==> config.mk <==
export PLATFORM = ihp-sg13g2
export DESIGN_NAME = opcode_fetcher
export DESIGN_NICKNAME = d
export VERILOG_FILES = /design/src/rtl/opcode_fetcher.sv
export SDC_FILE = /design/constraint.sdc
export NUM_CORES = 1
export LEC_CHECK = 0
export BUFFER_PORTS_ARGS = -buffer_cell sg13g2_buf_2
export CORE_UTILIZATION = 45
export DETAILED_ROUTE_END_ITERATION = 10
export HOLD_SLACK_MARGIN = 0.05
export PLACE_DENSITY = 0.73
export SETUP_SLACK_MARGIN = 0.15
export SLEW_MARGIN = 40
export SYNTH_ARGS = -nofsm -noshare
export SYNTH_HDL_FRONTEND = slang
export SYNTH_SLANG_ARGS = --single-unit
==> constraint.sdc <==
create_clock -name clk -period 0.8 [get_ports clk]
set_input_delay 0.16 -clock clk [delete_from_list [all_inputs] [get_ports clk]]
set_output_delay 0.16 -clock clk [all_outputs]
set_load 0.01 [all_outputs]
==> src/rtl/opcode_fetcher.sv <==
// Purpose : fetches one opcode per trigger from a synchronous-read memory once it is ready.
// Latency : trigger sampled at T -> mem_rd_en at T+1 -> opcode/opcode_valid at T+3.
// Backpres: none; a trigger that lands while a fetch is in flight is dropped and flagged in overrun.
//
// Ports:
//   clk          system clock, all state on rising edge
//   rst          asynchronous active-low reset
//   ready        memory contents valid (level)
//   trigger      one-cycle fetch request
//   load         synchronous restart of the address pointer (and overrun clear)
//   mem_rd_en    memory read enable, one cycle per fetch
//   mem_addr     memory read address, held between fetches
//   mem_rdata    memory read data, valid the cycle after mem_rd_en
//   opcode       last fetched opcode, held between fetches
//   opcode_valid one-cycle strobe when opcode is updated
//   overrun      sticky flag: trigger arrived while a fetch was in flight
module opcode_fetcher #(
  parameter int MAX_ADDR = 3,
  parameter int ADDR_W   = 8,
  parameter int DATA_W   = 8
) (
  input  logic              clk,
  input  logic              rst,
  input  logic              ready,
  input  logic              trigger,
  input  logic              load,
  output logic              mem_rd_en,
  output logic [ADDR_W-1:0] mem_addr,
  input  logic [DATA_W-1:0] mem_rdata,
  output logic [DATA_W-1:0] opcode,
  output logic              opcode_valid,
  output logic              overrun
);

  typedef enum logic [1:0] {
    ST_IDLE    = 2'd0,
    ST_WAIT    = 2'd1,
    ST_READ    = 2'd2,
    ST_CAPTURE = 2'd3
  } state_t;

  localparam logic [ADDR_W-1:0] LAST_ADDR = ADDR_W'(MAX_ADDR);
  localparam logic [ADDR_W-1:0] ADDR_ONE  = ADDR_W'(1);

  state_t            state;
  logic [ADDR_W-1:0] ptr;
  // Remembers a load seen during READ so the following CAPTURE leaves the
  // pointer at 0 instead of advancing past the address just fetched.
  logic              skip_inc;

  always_ff @(posedge clk or negedge rst) begin
    if (!rst) begin
      state        <= ST_IDLE;
      ptr          <= '0;
      skip_inc     <= 1'b0;
      mem_rd_en    <= 1'b0;
      mem_addr     <= '0;
      opcode       <= '0;
      opcode_valid <= 1'b0;
      overrun      <= 1'b0;
    end else begin
      // Both strobes are single-cycle; only the states below raise them.
      mem_rd_en    <= 1'b0;
      opcode_valid <= 1'b0;

      case (state)
        ST_IDLE: begin
          // Triggers are ignored here and never count as overrun.
          if (load) begin
            ptr     <= '0;
            overrun <= 1'b0;
          end
          if (ready) begin
            state <= ST_WAIT;
          end
        end

        ST_WAIT: begin
          if (load) begin
            ptr     <= '0;
            overrun <= 1'b0;
          end
          // Losing ready wins over a same-cycle trigger.
          if (!ready) begin
            state <= ST_IDLE;
          end else if (trigger) begin
            state     <= ST_READ;
            mem_rd_en <= 1'b1;
            // A same-cycle load restarts at address 0 for this very fetch.
            mem_addr  <= load ? '0 : ptr;
          end
        end

        ST_READ: begin
          // The memory samples mem_addr at the end of this cycle.
          if (trigger) begin
            overrun <= 1'b1;
          end
          if (load) begin
            ptr      <= '0;
            overrun  <= 1'b0;
            skip_inc <= 1'b1;
          end
          state <= ST_CAPTURE;
        end

        ST_CAPTURE: begin
          opcode       <= mem_rdata;
          opcode_valid <= 1'b1;
          if (trigger) begin
            overrun <= 1'b1;
          end
          if (load) begin
            overrun <= 1'b0;
          end
          if (load || skip_inc) begin
            ptr <= '0;
          end else if (ptr == LAST_ADDR) begin
            ptr <= '0;
          end else begin
            ptr <= ptr + ADDR_ONE;
          end
          skip_inc <= 1'b0;
          // Always return to WAIT; WAIT itself drops to IDLE if ready fell.
          state    <= ST_WAIT;
        end

        default: begin
          state <= ST_IDLE;
        end
      endcase
    end
  end

endmodule

==> flow_summary.yaml, run 1 <==
routing:
  drtIter0Drc: 127
  firstDrtPassIters: 4
  wl_per_cell_um: 24.5
  vias: 1142
  route.detailed.drc: 0
  ant_nets: 0
  via_per_inst: 5.52
  drt_wl_total_um: 5060
die:
  start_util: 0.462
  die_width_um: 108
  die_h_um: 108
  dieArea_um2: 11700
  fp-row-count: 19
  io_pins: 32
  tapCellCount: 0
  core-area_um2: 5240
timing:
  relSlewSlack: 0.926
  tns_ns: -0.525
  hold_slack_ns: 0.102
  drv_fanout: 0
  min_period_over_period: 1.11
  finalCriticalPeriod_ns: 0.887
  worst_pin_slew_ns: 0.186
  finalSetupViolations: 14
  timing.final.hold_violations: 0
  clock_skew_ns: 0.00815
  clock.fmax_ghz: 1.13
  grt_setup_unrepaired: "yes"
  fin_ws_ns: -0.0873
  slew_violations: 0
status:
  failed_checks: "negative setup slack"
  status: "complete, but fails checks"
power:
  power_density_nw_per_um2: 1290
  ir_worst_vdd_mv: 6.81
  p_leak_nw: 139
global_route:
  antenna_found_initial: 0
  first_global_vias: 1123
  grt_usage: 0.0609
  grt_max_degree: 9
  grt_pass1_wl_um: 7680
  overflow: 0
placement:
  gp_congestion: 0.495
  dpl.hpwl_um: 3440
  port_buffers: 31
yosys:
  syn_area_um2: 2420
  seq_area_frac_synth: 0.608
  synthCells: 114
  ys_ff_latch: 30
  syn-num-nets: 127
  yosysWarningCount: 1
  syn_avg_cell_area_um2: 21.2
  synth.distinct_cells: 25
clock_network:
  cts-htree-levels: 3
  hold_buffers: 0
  clk_latency_ns: 0.22
  cts-root-buf: "buf_4"
  numCtsBuffers: 9
  cts_tree: "done"
  cts.clk_slew.worst_paths_ns: 0.04
  clock-sinks: 30
  clockBufferDepth: 2
critical_path:
  crit_path_end_kind: "flip-flop"
  crit_required_ns: 0.89
  worstSetupPathType: "reg2reg"
  r2r_slack_ns: -0.09
  worstPathMaxFanout: 4
  start_kind: "flip-flop"
  crit_arrival_ns: 0.98
hold_path:
  holdCritPathClass: "in2reg"
layout:
  nNetsFinal: 215
  diodes: 0
  synthToLayoutAreaGrowth_pct: 45.3
  nFillCells: 236
  drive_gt1_frac: 0.391
run:
  drv_cap: 0
where the power goes:
part | switching (mW) | internal (mW) | total, mW
clock | 0.377 | 0.488 | 0.865
sequential | 0.116 | 2.43 | 2.54
combinational | 0.424 | 0.691 | 1.11
total | 0.917 | 3.60 | 4.52
layout by cell type, fill, tap and decap left out:
master	count
dfrbpq_2	11
nand2b_1	4
buf_8	11
nand3_1	1
mux2_1	18
buf_4	9
a21oi_1	11
inv_1	4
nand4_1	1
nor3_2	2
buf_1	41
nand2_2	2
a21o_1	2
dfrbpq_1	19
a21oi_2	1
buf_16	1
or3_1	1
and3_2	1
nand2_1	3
nor4_2	4
inv_2	1
o21ai_1	6
nor2b_1	7
nor2_2	1
or4_1	1
nor2_1	5
and2_2	1
nand3b_1	2
buf_2	35
inv_8	1
routing by layer:
layer	up-vias	part of all wire	wire, um	GRT usage
Metal5	-	0	0	0
Metal2	514	0.62	3140	0.175
Metal4	0	0.023	117	0
Metal3	24	0.36	1810	0.0815
Metal1	604	-	-	-
logic make-up after synthesis:
logic type,share of synthesized area
mux,0.135
simple gates,0.145
buf+inv,0.0323
compound gates,0.0803
flops,0.608
critical path: stages (launching register included):
cell and delay [ns]:
dfrbpq_2 0.20, nand2_2 0.09, nor4_2 0.20, buf_1 0.13, nand2b_1 0.08, a21oi_1 0.07
per-stage QoR:
stage / area (um2) / instances / total power [mW] / utilization / setup WS [ns]
CTS: 3300 / 198 / 4.25 / 0.630 / -0.0515
floorplan: 2520 / 114 / 2.91 / - / 0.0173
global placement: 2900 / 160 / 3.22 / 0.553 / -0.0496
finish: 3510 / 207 / 4.52 / 0.671 / -0.0873
global route: 3510 / 207 / 4.71 / 0.671 / -0.149
detailed placement: 2900 / 160 / 3.25 / 0.553 / -0.0961
cells in the mapped netlist, drive strengths merged:
cell type   n  share of area
nand2b      4          0.015
dfrbpq     30           0.61
and2        1         0.0038
nand3b      2          0.011
nand4       1         0.0045
buf         6          0.023
nor3        2         0.0075
nor2        6          0.018
nor2b       7          0.026
o21ai       6          0.023
or4         1         0.0060
a21o        2          0.011
inv         4         0.0090
nand3       1         0.0038
nand2       5          0.017
or3         1         0.0053
a21oi      12          0.047
mux2       18           0.14
and3        1         0.0053
nor4        4          0.023
flip-flops by register name, indices dropped and copies added (netlist names):
register / count
mem_addr: 8
mem_rd_en: 1
ptr: 8
opcode_valid: 1
overrun: 1
state: 2
skip_inc: 1
opcode: 8
area by class of cell:
cell class | count | area [um2] | area share
clock inverters | 2 | 10.9 | 0.00310
clock buffers | 14 | 167 | 0.0475
inverters | 4 | 36.3 | 0.0103
multi-input cells | 74 | 927 | 0.264
repair buffers | 83 | 884 | 0.251
flip-flops and latches | 30 | 1490 | 0.424
path summary, 6_finish.rpt:
path / startpoint / end / depth (start not counted)
worst max-delay path: state[1] / ptr[3] / 5
worst min-delay path: load / ptr[5] / 2
worst max register to register: state[1] / ptr[3] / 5
worst min register to register: overrun / overrun / 2
max in group asynchronous: rst / opcode[7] / 2
min in group asynchronous: rst / mem_addr[0] / 1
repair_timing:
action	4_1_cts	5_1_grt
pin swaps	3	3
setup endpoints to repair	42	46
gates resized for setup	7	22
hold endpoints to repair	0	0
setup buffers	22	9
Power figures use the tool's default switching activity.
==> run 2: changes to the inputs <==
--- a/config.mk
+++ b/config.mk
@@ -7,6 +7,7 @@
 export LEC_CHECK = 0
 export BUFFER_PORTS_ARGS = -buffer_cell sg13g2_buf_2
 export CORE_UTILIZATION = 45
+export CTS_BUF_LIST = sg13g2_buf_4 sg13g2_buf_8
 export DETAILED_ROUTE_END_ITERATION = 10
 export HOLD_SLACK_MARGIN = 0.05
 export PLACE_DENSITY = 0.73
==> run 2 against run 1 <==
  * The run still ends with negative setup slack unresolved
  * Setup slack improved by 0.018 ns
  * Sequential share of layout area increased by 0.26 points
  * Power decreased by 1.8%
  * Utilization decreased by 0.24 points
==> flow_summary.yaml, run 2 (synthesized netlist as in run 1, its figures left out) <==
routing:
  route.detailed.drc: 0
  route.metal3.wl_um: 1730
  vias: 1108
  drtIter0Drc: 68
  wl_per_cell_um: 22.7
  metal2_length_um: 2840
  drt_wl_total_um: 4720
  metal4_length_um: 148
  ant_nets: 0
  via_per_inst: 5.33
  firstDrtPassIters: 4
global_route:
  antenna_found_initial: 0
  first_global_vias: 1144
  overflow: 0
  grt_max_degree: 9
  grt_pass1_wl_um: 7590
  grt_usage: 0.0595
clock_network:
  cts_tree: "done"
  clk_latency_ns: 0.22
  numCtsBuffers: 9
  clockBufferDepth: 2
  cts-root-buf: "buf_4"
  cts-htree-levels: 3
  clock-sinks: 30
  cts.clk_slew.worst_paths_ns: 0.04
die:
  fp-row-count: 19
  dieArea_um2: 11700
  core-area_um2: 5240
  die_h_um: 108
  die_width_um: 108
  io_pins: 32
  tapCellCount: 0
  start_util: 0.462
critical_path:
  regToRegStartpoint: "state[1]"
  critPathLaunch: "state[1]"
  crit_path_end_kind: "flip-flop"
  crit_required_ns: 0.90
  worstSetupPathType: "reg2reg"
  worstPathMaxFanout: 5
  crit_arrival_ns: 0.97
  start_kind: "flip-flop"
power:
  power_density_nw_per_um2: 1270
  p_leak_nw: 139
  ir_worst_vdd_mv: 6.98
  p_total_mw: 4.44
layout:
  regArea_um2: 1490
  diodes: 0
  reg_top3: "mem_addr: 8 flops, opcode: 8 flops, ptr: 8 flops"
  synthToLayoutAreaGrowth_pct: 44.8
  final_cell_mix: "buf_1 (37), buf_2 (33), mux2_1 (18)"
  multiInputGateArea_um2: 922
  drive_gt1_frac: 0.394
  final_common_cell: "buf_1"
  nNetsFinal: 216
  nFillCells: 239
timing:
  drv_fanout: 0
  relSlewSlack: 0.930
  min_period_over_period: 1.09
  timing.final.hold_violations: 0
  grt_setup_unrepaired: "yes"
  clock_skew_ns: 0.00628
  slew_violations: 0
  finalCriticalPeriod_ns: 0.869
  fin_ws_ns: -0.0688
  finalSetupViolations: 21
  worst_pin_slew_ns: 0.176
  clock.fmax_ghz: 1.15
status:
  status: "complete, but fails checks"
  failed_checks: "negative setup slack"
run:
  drv_cap: 0
placement:
  dpl.hpwl_um: 3440
  gp_congestion: 0.495
  place_ws_ns: -0.0961
  port_buffers: 31
hold_path:
  holdCritPathClass: "in2reg"
  min_from: "load"
run 2: cell types whose count changed in the layout (fill, tap and decap cells not counted), moves of 2 or more:
| cell | before | now |
|---|---|---|
| buf_4 | 9 | 12 |
| dfrbpq_1 | 19 | 17 |
| dfrbpq_2 | 11 | 13 |
| inv_1 | 4 | 9 |
| buf_2 | 35 | 33 |
| buf_1 | 41 | 37 |
run 2: where the power goes:
part / switching, mW / internal [mW]
Sequential: 0.115 / 2.43
Combinational: 0.394 / 0.689
Clock: 0.373 / 0.437
run 2: layout make-up:
type,instances,share of cell area
multi-input combinational,74,0.263
timing repair buffer,84,0.255
sequential,30,0.426
clock inverter,7,0.0109
inverter,4,0.00725
clock buffer,9,0.0373
run 2: worst paths after layout:
check                              end  slack (ns)  cells past startpoint
max in group asynchronous    opcode[7]        0.42                      2
hold / removal                  ptr[7]        0.10                      2
setup / recovery                ptr[7]       -0.07                      6
min in group asynchronous  mem_addr[0]        0.17                      1
hold reg to reg                overrun        0.29                      2
setup reg to reg                ptr[7]       -0.07                      6
run 2: critical path: stages, from the launching register on:
cell,delay [ns]
dfrbpq_2,0.19
nand2_2,0.08
buf_4,0.09
buf_8,0.08
or3_1,0.12
mux2_1,0.13
a21oi_2,0.06
run 2: metal layers:
layer,track usage,vias to the layer above,part of all wire
Metal5,0,-,0
Metal4,0.000407,0,0.031
Metal3,0.0806,26,0.37
Metal2,0.170,477,0.60
Metal1,-,605,-
run 2: repair_timing:
item	4_1_cts	5_1_grt
pin swaps	3	5
setup endpoints to repair	42	46
hold buffers	0	0
setup buffers	23	9
gates resized for setup	8	19
run 2: stage by stage:
| stage | area, um2 | instances | util | hold slack (ns) | TNS [ns] |
|---|---|---|---|---|---|
| 2_1_floorplan | 2520 | 114 | - | 0.257 | 0 |
| 3_3_place_gp | 2900 | 160 | 0.553 | 0.275 | -0.534 |
| 3_5_place_dp | 2900 | 160 | 0.553 | 0.279 | -1.10 |
| 4_1_cts | 3300 | 199 | 0.630 | 0.0931 | -0.385 |
| 5_1_grt | 3500 | 208 | 0.668 | 0.0883 | -1.93 |
| 6_report | 3500 | 208 | 0.668 | 0.100 | -0.943 |
==> run 3: changes to the inputs <==
--- a/config.mk
+++ b/config.mk
@@ -6,13 +6,15 @@
 export NUM_CORES = 1
 export LEC_CHECK = 0
 export BUFFER_PORTS_ARGS = -buffer_cell sg13g2_buf_2
-export CORE_UTILIZATION = 45
+export CORE_UTILIZATION = 40
 export CTS_BUF_LIST = sg13g2_buf_4 sg13g2_buf_8
 export DETAILED_ROUTE_END_ITERATION = 10
 export HOLD_SLACK_MARGIN = 0.05
-export PLACE_DENSITY = 0.73
+export PLACE_DENSITY = 0.66
 export SETUP_SLACK_MARGIN = 0.15
+export SKIP_LAST_GASP = 1
 export SLEW_MARGIN = 40
 export SYNTH_ARGS = -nofsm -noshare
 export SYNTH_HDL_FRONTEND = slang
 export SYNTH_SLANG_ARGS = --single-unit
+export TNS_END_PERCENT = 100
==> run 3 against run 2 <==
  * The flow still finishes with violations (negative setup slack)
  * Power shrank 6.0%
  * Die area is 8.4% higher
  * Sequential power about the same
  * Critical path depth decreased by 2
  * Register-to-register slack better by 0.02 ns
==> flow_summary.yaml, run 3 (synthesized netlist as in run 1, its figures left out) <==
layout:
  multiInputGateArea_um2: 913
  nFillCells: 310
  nNetsFinal: 219
  reg_top3: "mem_addr: 8 flops, opcode: 8 flops, ptr: 8 flops"
  diodes: 0
  final_common_cell: "buf_1"
  instances_no_fill: 211
  regArea_um2: 1480
  final_cell_mix: "buf_1 (41), buf_2 (40), dfrbpq_1 (22)"
  drive_gt1_frac: 0.351
  synthToLayoutAreaGrowth_pct: 39.5
routing:
  vias: 1104
  metal2_length_um: 2640
  ant_nets: 0
  via_per_inst: 5.23
  route.metal3.wl_um: 1840
  metal4_length_um: 10
  drtIter0Drc: 77
  route.detailed.drc: 0
  drt_wl_total_um: 4490
  wl_per_cell_um: 21.3
  firstDrtPassIters: 4
die:
  io_pins: 32
  dieArea_um2: 12700
  die_h_um: 113
  die_width_um: 113
  tapCellCount: 0
  fp-row-count: 20
  start_util: 0.414
  core-area_um2: 5840
timing:
  hold_slack_ns: 0.119
  slew_violations: 0
  worst_pin_slew_ns: 0.173
  grt_setup_unrepaired: "yes"
  timing.final.hold_violations: 0
  fin_ws_ns: -0.0479
  clock_skew_ns: 0.00473
  finalSetupViolations: 19
  relSlewSlack: 0.931
  finalCriticalPeriod_ns: 0.848
  min_period_over_period: 1.06
  clock.fmax_ghz: 1.18
  drv_fanout: 0
clock_network:
  clk_latency_ns: 0.21
  cts_tree: "done"
  hold_buffers: 0
  cts-root-buf: "buf_4"
  cts.clk_slew.worst_paths_ns: 0.04
  clock-sinks: 30
  numCtsBuffers: 9
  cts-htree-levels: 3
  clockBufferDepth: 2
global_route:
  metal3_usage: 0.0783
  metal2_usage: 0.131
  grt_max_degree: 9
  first_global_vias: 1171
  grt_most_used_layer: "Metal2"
  use_metal4: 0
  grt_usage: 0.0506
  antenna_found_initial: 0
  overflow: 0
  grt_pass1_wl_um: 6990
critical_path:
  cp.depth: 4
  crit_arrival_ns: 0.95
  path_delay_family: "simple AND/OR/NAND/NOR gates"
  critPathLaunch: "ptr[2]"
  crit_path_end_kind: "flip-flop"
  r2r_cells: 4
  crit_slowest_cell: "dfrbpq_2"
  worstPathMaxFanout: 4
  crit_required_ns: 0.90
  crit_buf_inv: 0
  crit_path_cell_trace: "and3_2, nand3_1, mux2_1, a21o_1"
  regToRegStartpoint: "ptr[2]"
  worstSetupPathType: "reg2reg"
  slowest_delay_ns: 0.20
  start_kind: "flip-flop"
power:
  p_comb_frac: 0.203
  switchingPower_mw: 0.836
  p_int_mw: 3.34
  seqPwrFrac: 0.604
  clockPowerShare: 0.193
  p_leak_nw: 176
  ir_worst_vdd_mv: 4.94
  power_density_nw_per_um2: 1240
  swShare: 0.200
run:
  drv_cap: 0
placement:
  dpl.cell_count: 162
  place_ws_ns: -0.0393
  gp_congestion: 0.436
  port_buffers: 31
  dpl.hpwl_um: 3160
status:
  failed_checks: "negative setup slack"
  status: "complete, but fails checks"
hold_path:
  min_from: "load"
  holdPathStages: 2
  holdCritPathClass: "in2reg"
[run 3: metrics by stage]
stage               setup TNS [ns]   util  power (mW)  instance area [um2]
finish                      -0.464  0.577        4.17                 3370
global route                 -1.72  0.577        4.37                 3370
CTS                        -0.0750  0.549        4.11                 3210
detailed placement          -0.284  0.494        3.20                 2890
global placement           -0.0809  0.494        3.18                 2890
floorplan                        0      -        2.91                 2520
[run 3: cell type report]
class | instances | share of cell area
sequential | 30 | 0.440
multi-input combinational | 74 | 0.271
inverter | 4 | 0.00699
timing repair buffer | 87 | 0.232
clock buffer | 9 | 0.0387
clock inverter | 7 | 0.0113
[run 3: what timing repair did]
item / CTS / global route
setup buffers: 20 / 13
endpoints found under the setup margin: 43 / 49
resized for setup: 3 / 8
pin swaps: 3 / 6
[run 3: worst reg2reg max path: stages, from the launching register on]
cell and delay (ns):
dfrbpq_2 0.20, and3_2 0.17, nand3_1 0.11, mux2_1 0.16, a21o_1 0.10
[run 3: metal layers]
metal,part of all wire,up-vias
Metal1,-,614
Metal4,0.0022,0
Metal2,0.59,484
Metal5,0,-
Metal3,0.41,6
[run 3: final timing paths]
check	to	slack [ns]
setup reg to reg	ptr[6]	-0.05
hold / removal	ptr[7]	0.12
hold reg to reg	overrun	0.29
setup / recovery	ptr[6]	-0.05
max in group asynchronous	opcode_valid	0.42
min in group asynchronous	ptr[6]	0.17
[run 3: power by group through the flow]
| stage | clock (mW) | combinational, mW | sequential (mW) |
|---|---|---|---|
| finish | 0.805 | 0.846 | 2.52 |
| global route | 0.895 | 0.934 | 2.54 |
| CTS | 0.827 | 0.772 | 2.51 |
| detailed placement | 0 | 0.649 | 2.55 |
| global placement | 0 | 0.635 | 2.54 |
| floorplan | 0 | 0.348 | 2.57 |
